File: src/rtl/bcd_pkg.sv
`default_nettype none
// ============================================================================
//  Module   : bcd_pkg
//  Purpose  : Shared types and constants for the BCD-to-binary converter.
//             Provides the FSM state encoding, BCD digit limits, the
//             reverse double-dabble adjust constants and default sizing.
//  Revision : 1.0  initial release
// ============================================================================
package bcd_pkg;

  // Default sizing: four digits (0..9999) fit in 14 bits (16384 > 9999).
  localparam int DEF_N_DIGITS = 4;
  localparam int DEF_BIN_W    = 14;

  // Largest legal value of a BCD digit.
  localparam logic [3:0] BCD_MAX    = 4'd9;
  // After a right shift, a digit >= 8 carried a "10" into the bit below,
  // which is worth 8 in binary instead of 5 -- hence subtract 3.
  localparam logic [3:0] ADJ_THRESH = 4'd8;
  localparam logic [3:0] ADJ_VAL    = 4'd3;

  typedef enum logic [1:0] {
    ST_IDLE   = 2'd0,
    ST_CONV   = 2'd1,
    ST_FINISH = 2'd2
  } state_t;

  // True when a 4-bit code is not a legal decimal digit.
  function automatic logic digit_invalid(input logic [3:0] d);
    return (d > BCD_MAX);
  endfunction

endpackage
`default_nettype wire

File: src/rtl/bcd_digit_adjust.sv
`default_nettype none
// ============================================================================
//  Module   : bcd_digit_adjust
//  Purpose  : Per-digit correction step of reverse double-dabble.
//             Outputs digit_in - 3 when digit_in >= 8, else digit_in.
//  Ports    : digit_in  [3:0] in   shifted BCD digit
//             digit_out [3:0] out  corrected BCD digit
//  Revision : 1.0  initial release
// ============================================================================
module bcd_digit_adjust
  import bcd_pkg::*;
(
  input  logic [3:0] digit_in,
  output logic [3:0] digit_out
);

  // digit_in >= 8 guarantees the 4-bit subtract never wraps.
  always_comb begin
    digit_out = digit_in;
    if (digit_in >= ADJ_THRESH) begin
      digit_out = digit_in - ADJ_VAL;
    end
  end

endmodule
`default_nettype wire

File: src/rtl/bcd_to_binary.sv
`default_nettype none
// ============================================================================
//  Module   : bcd_to_binary
//  Purpose  : Sequential BCD-to-binary converter, reverse double-dabble,
//             one result bit per clock, with start/busy/done handshake.
//  Ports    : CLK           in   system clock, rising edge
//             RESET_N       in   asynchronous active-low reset
//             START         in   conversion request, sampled in IDLE only
//             BCD_THOUSANDS in   digit 3 (most significant)
//             BCD_HUNDREDS  in   digit 2
//             BCD_TENS      in   digit 1
//             BCD_ONES      in   digit 0
//             BUSY          out  high from acceptance through FINISH
//             DONE          out  one-cycle completion pulse
//             ERROR         out  last request held a digit greater than 9
//             BINARY_OUT    out  result, held until the next completion
//  Revision : 1.0  initial release
// ============================================================================
module bcd_to_binary
  import bcd_pkg::*;
#(
  parameter int N_DIGITS = DEF_N_DIGITS,
  parameter int BIN_W    = DEF_BIN_W
) (
  input  logic             CLK,
  input  logic             RESET_N,
  input  logic             START,
  input  logic [3:0]       BCD_THOUSANDS,
  input  logic [3:0]       BCD_HUNDREDS,
  input  logic [3:0]       BCD_TENS,
  input  logic [3:0]       BCD_ONES,
  output logic             BUSY,
  output logic             DONE,
  output logic             ERROR,
  output logic [BIN_W-1:0] BINARY_OUT
);

  localparam int BCD_W = 4 * N_DIGITS;
  localparam int CNT_W = $clog2(BIN_W + 1);
  localparam logic [CNT_W-1:0] LAST_ITER = CNT_W'(BIN_W - 1);

  state_t           state;
  state_t           state_next;
  logic [BCD_W-1:0] bcd_q;
  logic [BCD_W-1:0] bcd_shift;
  logic [BCD_W-1:0] bcd_adj;
  logic [BIN_W-1:0] bin_q;
  logic [BIN_W-1:0] bin_shift;
  logic [CNT_W-1:0] iter_cnt;
  logic             req_err;
  logic [15:0]      digits_in;
  logic             digits_bad;
  logic             last_iter;
  logic             accept;
  logic             finish;
  logic             busy_next;

  assign digits_in  = {BCD_THOUSANDS, BCD_HUNDREDS, BCD_TENS, BCD_ONES};
  assign digits_bad = digit_invalid(BCD_THOUSANDS) | digit_invalid(BCD_HUNDREDS)
                    | digit_invalid(BCD_TENS)      | digit_invalid(BCD_ONES);
  assign last_iter  = (iter_cnt == LAST_ITER);

  // {bcd_q, bin_q} shifted right by one: the BCD LSB drops into the binary MSB.
  assign bcd_shift = {1'b0, bcd_q[BCD_W-1:1]};
  assign bin_shift = {bcd_q[0], bin_q[BIN_W-1:1]};

  generate
    for (genvar i = 0; i < N_DIGITS; i++) begin : g_digit_adj
      bcd_digit_adjust u_adj (
        .digit_in  (bcd_shift[4*i +: 4]),
        .digit_out (bcd_adj[4*i +: 4])
      );
    end
  endgenerate

  // --------------------------------------------------------------------------
  // FSM: state register
  // --------------------------------------------------------------------------
  always_ff @(posedge CLK or negedge RESET_N) begin
    if (!RESET_N) begin
      state <= ST_IDLE;
    end else begin
      state <= state_next;
    end
  end

  // --------------------------------------------------------------------------
  // FSM: next-state logic
  // --------------------------------------------------------------------------
  always_comb begin
    state_next = state;
    case (state)
      ST_IDLE: begin
        if (START) begin
          // A bad digit skips conversion entirely and reports at once.
          state_next = digits_bad ? ST_FINISH : ST_CONV;
        end
      end
      ST_CONV: begin
        if (last_iter) begin
          state_next = ST_FINISH;
        end
      end
      ST_FINISH: state_next = ST_IDLE;
      default:   state_next = ST_IDLE;
    endcase
  end

  // --------------------------------------------------------------------------
  // FSM: output decode (feeds the registered outputs below)
  // --------------------------------------------------------------------------
  always_comb begin
    accept    = 1'b0;
    finish    = 1'b0;
    busy_next = 1'b0;
    if (state == ST_IDLE && START) begin
      accept = 1'b1;
    end
    if (state == ST_FINISH) begin
      finish = 1'b1;
    end
    if (state_next != ST_IDLE) begin
      busy_next = 1'b1;
    end
  end

  // --------------------------------------------------------------------------
  // Datapath and output registers
  // --------------------------------------------------------------------------
  always_ff @(posedge CLK or negedge RESET_N) begin
    if (!RESET_N) begin
      bcd_q      <= '0;
      bin_q      <= '0;
      iter_cnt   <= '0;
      req_err    <= 1'b0;
      BUSY       <= 1'b0;
      DONE       <= 1'b0;
      ERROR      <= 1'b0;
      BINARY_OUT <= '0;
    end else begin
      BUSY <= busy_next;
      DONE <= finish;

      if (accept) begin
        bcd_q    <= BCD_W'(digits_in);
        bin_q    <= '0;
        iter_cnt <= '0;
        req_err  <= digits_bad;
      end else if (state == ST_CONV) begin
        bcd_q    <= bcd_adj;
        bin_q    <= bin_shift;
        iter_cnt <= iter_cnt + CNT_W'(1);
      end

      // Result registers move only on the FINISH cycle, so they line up
      // with the DONE pulse and stay stable otherwise.
      if (finish) begin
        if (req_err) begin
          BINARY_OUT <= '0;
          ERROR      <= 1'b1;
        end else begin
          BINARY_OUT <= bin_q;
          ERROR      <= 1'b0;
        end
      end
    end
  end

endmodule
`default_nettype wire

File: config.mk
export PLATFORM = asap7
export DESIGN_NAME = bcd_to_binary
export DESIGN_NICKNAME = d
export VERILOG_FILES = /design/src/rtl/bcd_pkg.sv /design/src/rtl/bcd_digit_adjust.sv /design/src/rtl/bcd_to_binary.sv
export SDC_FILE = /design/constraint.sdc
export NUM_CORES = 1
export LEC_CHECK = 0
export BUFFER_PORTS_ARGS = -buffer_cell BUFx2_ASAP7_75t_R
export CORE_MARGIN = 1
export CORE_UTILIZATION = 30
export CORNER = BC
export CTS_BUF_LIST = BUFx4_ASAP7_75t_R BUFx8_ASAP7_75t_R BUFx16f_ASAP7_75t_R
export CTS_CLUSTER_DIAMETER = 5
export CTS_CLUSTER_SIZE = 14
export DETAILED_ROUTE_END_ITERATION = 10
export GPL_TIMING_DRIVEN = 0
export HOLD_SLACK_MARGIN = 15.0
export PLACE_DENSITY = 0.57
export SLEW_MARGIN = 15
export SYNTH_ARGS = -nofsm -noshare
export SYNTH_HDL_FRONTEND = slang
export SYNTH_SLANG_ARGS = --single-unit
export TNS_END_PERCENT = 100
File: constraint.sdc
# times in ps, capacitances in fF
create_clock -name CLK -period 307 [get_ports CLK]
set_input_delay 30.7 -clock CLK [delete_from_list [all_inputs] [get_ports CLK]]
set_output_delay 30.7 -clock CLK [all_outputs]
set_load 2 [all_outputs]
==> results of run 1 <==
## per-layer routing
layer / share of wire, % / track usage, %
M7: 0 / 0
M2: 42 / 12.11
M3: 47 / 9.966
M6: 0 / 0
M5: 2.2 / 1.461
M4: 9.1 / 2.148
## kinds of logic after synthesis
kind of cell,count (synthesis),share of synthesized area [%]
buf+inv,52,8.169
simple gates,46,10.70
xor+xnor,3,1.248
compound gates,87,26.66
flops,54,53.10
other cells,1,0.1135
## critical path, stage by stage (launching register included)
cell and delay (ps):
DFFASRHQNx1 61, INVx2 17, AO21x2 17, INVx2 10, BUFx6f 19, AO221x1 25
AOI22x1 11
## stage by stage
step / power (W) / hold slack [ps] / instance area, sq um
after floorplan: 0.0005752 / 13.80 / 40.87
after global placement: 0.0006207 / 37.94 / 45.81
after detailed placement: 0.0006224 / 37.97 / 45.81
after CTS: 0.0007724 / 16.04 / 47.69
after global routing: 0.0007992 / 15.59 / 47.76
final: 0.0007674 / 15.31 / 47.76
## what timing repair did
action,CTS,global route
hold buffers,11,1
hold endpoints to repair,7,1
resized for setup,0,0
## sequential cells by signal (all words and copies together), names as in the netlist
name        count
BINARY_OUT     14
iter_cnt        4
state           2
bcd_q          16
bin_q          14
req_err         1
ERROR           1
DONE            1
BUSY            1
## power groups by stage
stage	sequential (W)	combinational (W)	clock, W
2_1_floorplan	0.000321	0.000254	0
3_3_place_gp	0.000327	0.000293	0
3_5_place_dp	0.000328	0.000294	0
4_1_cts	0.000322	0.000299	0.000152
5_1_grt	0.000327	0.000313	0.000160
6_report	0.000321	0.000297	0.000149
## layout make-up
type	instances	area (sq um)	share of cell area, %
Tie cell	54	2.362	4.945
Clock buffer	6	0.6853	1.435
Timing Repair Buffer	47	3.426	7.173
Sequential cell	54	20.47	42.86
Buffer	13	1.385	2.900
Inverter	39	1.764	3.694
Multi-Input combinational cell	136	14.89	31.17
Clock inverter	2	0.3937	0.8242
Tap cell	82	2.391	5.006
## Yosys cell counts, drive strengths merged (6+ instances only)
master      n  share of area (%)
DFFASRHQN  54                 53
INV        39                4.6
AO21       22                5.1
OAI21      18                5.4
OR3        16                3.7
OAI22      14                5.3
BUF        13                3.6
NAND2       8                1.8
OA21        7                1.9
AO221       6                2.3
OA211       6                1.8
OR2         6                1.4
## how the worst min path moves through the flow
stage | endpoint | from | slack [ps] | depth (start not counted)
after floorplan | BINARY_OUT[0]$_DFFE_PN0P_ | RESET_N | 14 | 0
after global placement | BINARY_OUT[9]$_DFFE_PN0P_ | BINARY_OUT[9]$_DFFE_PN0P_ | 38 | 1
after detailed placement | BINARY_OUT[0]$_DFFE_PN0P_ | BINARY_OUT[0]$_DFFE_PN0P_ | 38 | 1
after CTS | bcd_q[0]$_DFFE_PN0P_ | BCD_ONES[0] | 16 | 3
after global routing | bcd_q[4]$_DFFE_PN0P_ | BCD_TENS[0] | 16 | 3
final | BINARY_OUT[3]$_DFFE_PN0P_ | RESET_N | 15 | 1
==> impl_metrics.ini, run 1 <==
[placed_design]
gp_congestion = 0.5213
port_buffers = 35
pre_cts_slack_ps = 137.1
hpwl_microns = 511.2
dp_cells = 413

[global_routing]
grt_max_degree = 55
grt_pass1_vias = 2525
grt_usage_pct = 5.213
grt_overflow = 0
grt_pass1_wl_mm = 1.196

[synth]
ys.flop_type = DFFASRHQNx1
ys_seq_area_share_pct = 53.10
ys_ff_latch = 54
syn_inst = 243
yosysUniqueCellTypes = 30
synth_area_sq_um = 38.55
avgSynthCellArea_sq_um = 0.1586
async_reset_ff_share_pct = 100.0
ys_warn_count = 1

[sta]
max-slew-margin-rel_pct = 43.11
hold_viol_final = 0
fin_worst_skew_ps = 3.611
fin_setup_tns_ps = 0
tightest_slew_ps = 182.0
finalCritPeriodShare_pct = 56.83
setup_viol = 0
grt_setup_unrepaired = false
fmax_ghz = 5.731
setup_slack_ps = 132.5
fin_crit_ps = 174.5
slew_viol_final = 0

[die]
die-area_sq_um = 177.8
die_y_microns = 13.34
die_w_microns = 13.34
fp.coreArea_sq_um = 124.9
row_count = 41
ios = 36
initial_core_util_pct = 30.86

[drt]
routedWlPerCell_microns = 1.647
via_per_inst = 5.991
vias = 2594
wl_m2_microns = 297
drt-total-wl_microns = 713
wl_m3_microns = 333
ant_nets = 0
dr.pass1.iters = 3
drc = 0
wl_m4_microns = 65
initialDrtViolationCount = 34

[clock_network]
cts_tree = built
htree_num_levels = 2
clk_pin_slew_ps = 24
clockRootBuffer = BUFx4
cts_sinks = 54
cts_setup_buffers = 0
clk_latency_ps = 46
cts_made_buffers = 5
ctsLongestPathBuffers = 2

[worst_setup_path]
cp-startpoint = state[1]$_DFF_PN0_
worstRegToRegCells = 6
r2r_slack_ps = 133
r2r_end = bcd_q[11]$_DFFE_PN0P_
cp_max_fo = 10
end_kind = flip-flop
cp.required_ps = 339
critPathArrivalTime_ps = 207
critPathCapture = bcd_q[11]$_DFFE_PN0P_
crit_type = reg -> reg
cp-start-kind = flip-flop
reg2reg_from = state[1]$_DFF_PN0_

[pwr]
p_sw_w = 0.0002987
p_seq_share_pct = 41.8
sw_frac_of_total_pct = 38.92
clockPowerShare_pct = 19.4
combinationalPowerShare_pct = 38.7
p_leak_nw = 19.73
vdd_drop_max_mv = 4.893
intPower_w = 0.0004687
p_per_area_mw_per_mm2 = 16070

[layout]
most-common-layout-cells = DFFASRHQNx1 (54), TIEHIx1 (54), BUFx2 (50)
drive_gt1_share_pct = 29.63
layout.nets = 369
utilization_pct = 38.23
antennaDiodeCount = 0
area_growth_pct = 23.90
nFillCells = 632
stdcell_count = 433

[run_status]
status = finished clean

[min_path]
hold_path.class = in -> async

[job]
cap_violations = 0
(Power assumes the default switching activity.)
==> run 2, diff against run 1 <==
ABC_AREA = 1   (was default)
clock period = 170 ps   (was 307 ps; I/O delays follow)
==> impl_metrics.ini, run 2 <==
[run_status]
status = finished clean

[layout]
stdcell_count = 491
layout.nets = 426
drive_gt1_share_pct = 34.89
area_growth_pct = 28.78
final-seq-area_sq_um = 20.47
regMostFlops = bcd_q
reg.largest.list = bcd_q: 16 flops, BINARY_OUT: 14 flops, bin_q: 14 flops
nFillCells = 667
largest_register_ffs = 16
utilization_pct = 39.83
final_common_cell = BUFx2
antennaDiodeCount = 0
multi_input_area_sq_um = 16.08
most-common-layout-cells = BUFx2 (86), DFFASRHQNx1 (54), TIEHIx1 (54)

[pwr]
finalPower_w = 0.001522
intPower_w = 0.0008887
p_leak_nw = 23.63
p_seq_share_pct = 37.8
p_per_area_mw_per_mm2 = 29160
clockPowerShare_pct = 15.6
sw_frac_of_total_pct = 41.60
vdd_drop_max_mv = 5.962
p_sw_w = 0.0006331
combinationalPowerShare_pct = 46.6

[clock_network]
cts_resized = 0
cts_tree = built
clk_latency_ps = 45
cts_made_buffers = 5
cts_sinks = 54
clk_pin_slew_ps = 22
ctsLongestPathBuffers = 2
htree_num_levels = 2
clockRootBuffer = BUFx4

[worst_setup_path]
worstRegToRegCells = 6
cp-start-kind = flip-flop
end_kind = flip-flop
reg2reg_from = state[1]$_DFF_PN0_
crit_type = reg -> reg
cp_max_fo = 10
cp.required_ps = 202
r2r_slack_ps = 6
critPathArrivalTime_ps = 196
r2r_end = iter_cnt[1]$_DFFE_PN0P_

[die]
ios = 36
initial_core_util_pct = 30.93
fp.coreArea_sq_um = 131.0
row_count = 42
die_w_microns = 13.62
die-area_sq_um = 185.6
die_y_microns = 13.62

[placed_design]
hpwl_microns = 509.6
port_buffers = 35
gp_congestion = 0.5237
pre_cts_slack_ps = 5.730
dp_cells = 434

[sta]
finalCritPeriodShare_pct = 96.42
hold_viol_final = 0
slew_viol_final = 0
max-slew-margin-rel_pct = 45.36
fmax_ghz = 6.100
tightest_slew_ps = 174.8
fin_crit_ps = 163.9
setup_slack_ps = 6.078
fin_worst_skew_ps = 3.523
fin_setup_tns_ps = 0
setup_viol = 0

[drt]
wl_m2_microns = 310
routedWlPerCell_microns = 1.487
drt-total-wl_microns = 730
via_per_inst = 5.436
drc = 0
wl_m4_microns = 48
ant_nets = 0
initialDrtViolationCount = 37
dr.pass1.iters = 3
wl_m3_microns = 356
vias = 2669

[synth]
async_reset_ff_share_pct = 100.0
yosysMostFrequentCell = DFFASRHQNx1
ys_ff_latch = 54
synth_area_sq_um = 40.53
yosysUniqueCellTypes = 27
synth_area_leaders = DFFASRHQNx1 (51%), OAI21x1 (5.8%), INVx1 (5.7%)
ys_warn_count = 1
ys.flop_type = DFFASRHQNx1
yosysTopAreaCell = DFFASRHQNx1
ys_seq_area_share_pct = 50.50
yosys-top-cells-count = DFFASRHQNx1 (54), INVx1 (53), NAND2x1 (23)
syn_inst = 262
avgSynthCellArea_sq_um = 0.1547
synth_top_area_share_pct = 50.50

[min_path]
hold_path.class = in -> reg
whs_path_depth = 6
min_from = BCD_THOUSANDS[0]
hold_path_end = bcd_q[12]$_DFFE_PN0P_

[global_routing]
grt_usage_pct = 5.323
grt_pass1_wl_mm = 1.242
grt_overflow = 0
grt_pass1_vias = 2630
grt_max_degree = 55

[job]
cap_violations = 0
run 2: cells by family (layout without fill, tap and decap cells):
family                    after synthesis  count (layout)  synth area share [%]
AOI/OAI and AO/OA                      78              78                 23.74
xor gates and xnor gates                7               7                 2.770
buffers and inverters                  68             160                 9.712
DFF                                    54              54                 50.50
other                                   1              54                0.1079
and+or+nand+nor                        54              54                 13.17
run 2: layer usage:
metal  vias up  GRT usage [%]  share of wire (%)
M2        1491          12.11                 42
M4          21          1.881                6.6
M5           0          1.303                1.9
M1        1070              -                  -
M6           0              0                  0
M3          87          10.70                 49
M7           -              0                  0
run 2: critical path: stages (launching register included):
cell         delay [ps]
DFFASRHQNx1          55
INVx3                13
NOR2x2               14
NOR2x2               24
BUFx6f               23
OAI21x1              11
NAND2x2               8
run 2: how the worst max path moves through the flow:
stage,start,endpoint,cells after the start
after floorplan,state[1]$_DFF_PN0_,iter_cnt[1]$_DFFE_PN0P_,6
after global placement,state[1]$_DFF_PN0_,iter_cnt[1]$_DFFE_PN0P_,6
after detailed placement,state[1]$_DFF_PN0_,iter_cnt[1]$_DFFE_PN0P_,6
after CTS,state[1]$_DFF_PN0_,iter_cnt[1]$_DFFE_PN0P_,6
after global routing,state[1]$_DFF_PN0_,iter_cnt[1]$_DFFE_PN0P_,6
final,state[1]$_DFF_PN0_,iter_cnt[1]$_DFFE_PN0P_,6
run 2: area by class of cell:
cell class                 instances  share of cell area [%]
inverter                          58                   5.028
sequential                        54                   39.22
multi-input combinational        139                   30.81
clock buffer                       5                  0.9777
buffer                            10                   2.514
timing repair buffer              85                   11.90
clock inverter                     2                  0.3352
tap                               84                   4.693
tie                               54                   4.525
run 2: timing repair:
item,in CTS,in global routing
setup buffers,0,1
hold buffers,49,0
endpoints found under the hold margin,73,0
endpoints found under the setup margin,0,4
run 2: power groups by stage:
stage	clock network [W]	logic, W	registers, W
6_report	0.000237	0.000710	0.000576
5_1_grt	0.000254	0.000749	0.000584
4_1_cts	0.000241	0.000711	0.000577
3_5_place_dp	0	0.000677	0.000589
3_3_place_gp	0	0.000673	0.000589
2_1_floorplan	0	0.000593	0.000579
run 2: through the flow:
stage	hold WS [ps]	instance area (sq um)
finish	17.23	52.20
global route	16.30	52.20
CTS	16.37	52.11
detailed placement	31.01	47.85
global placement	30.82	47.85
floorplan	0.09650	42.85
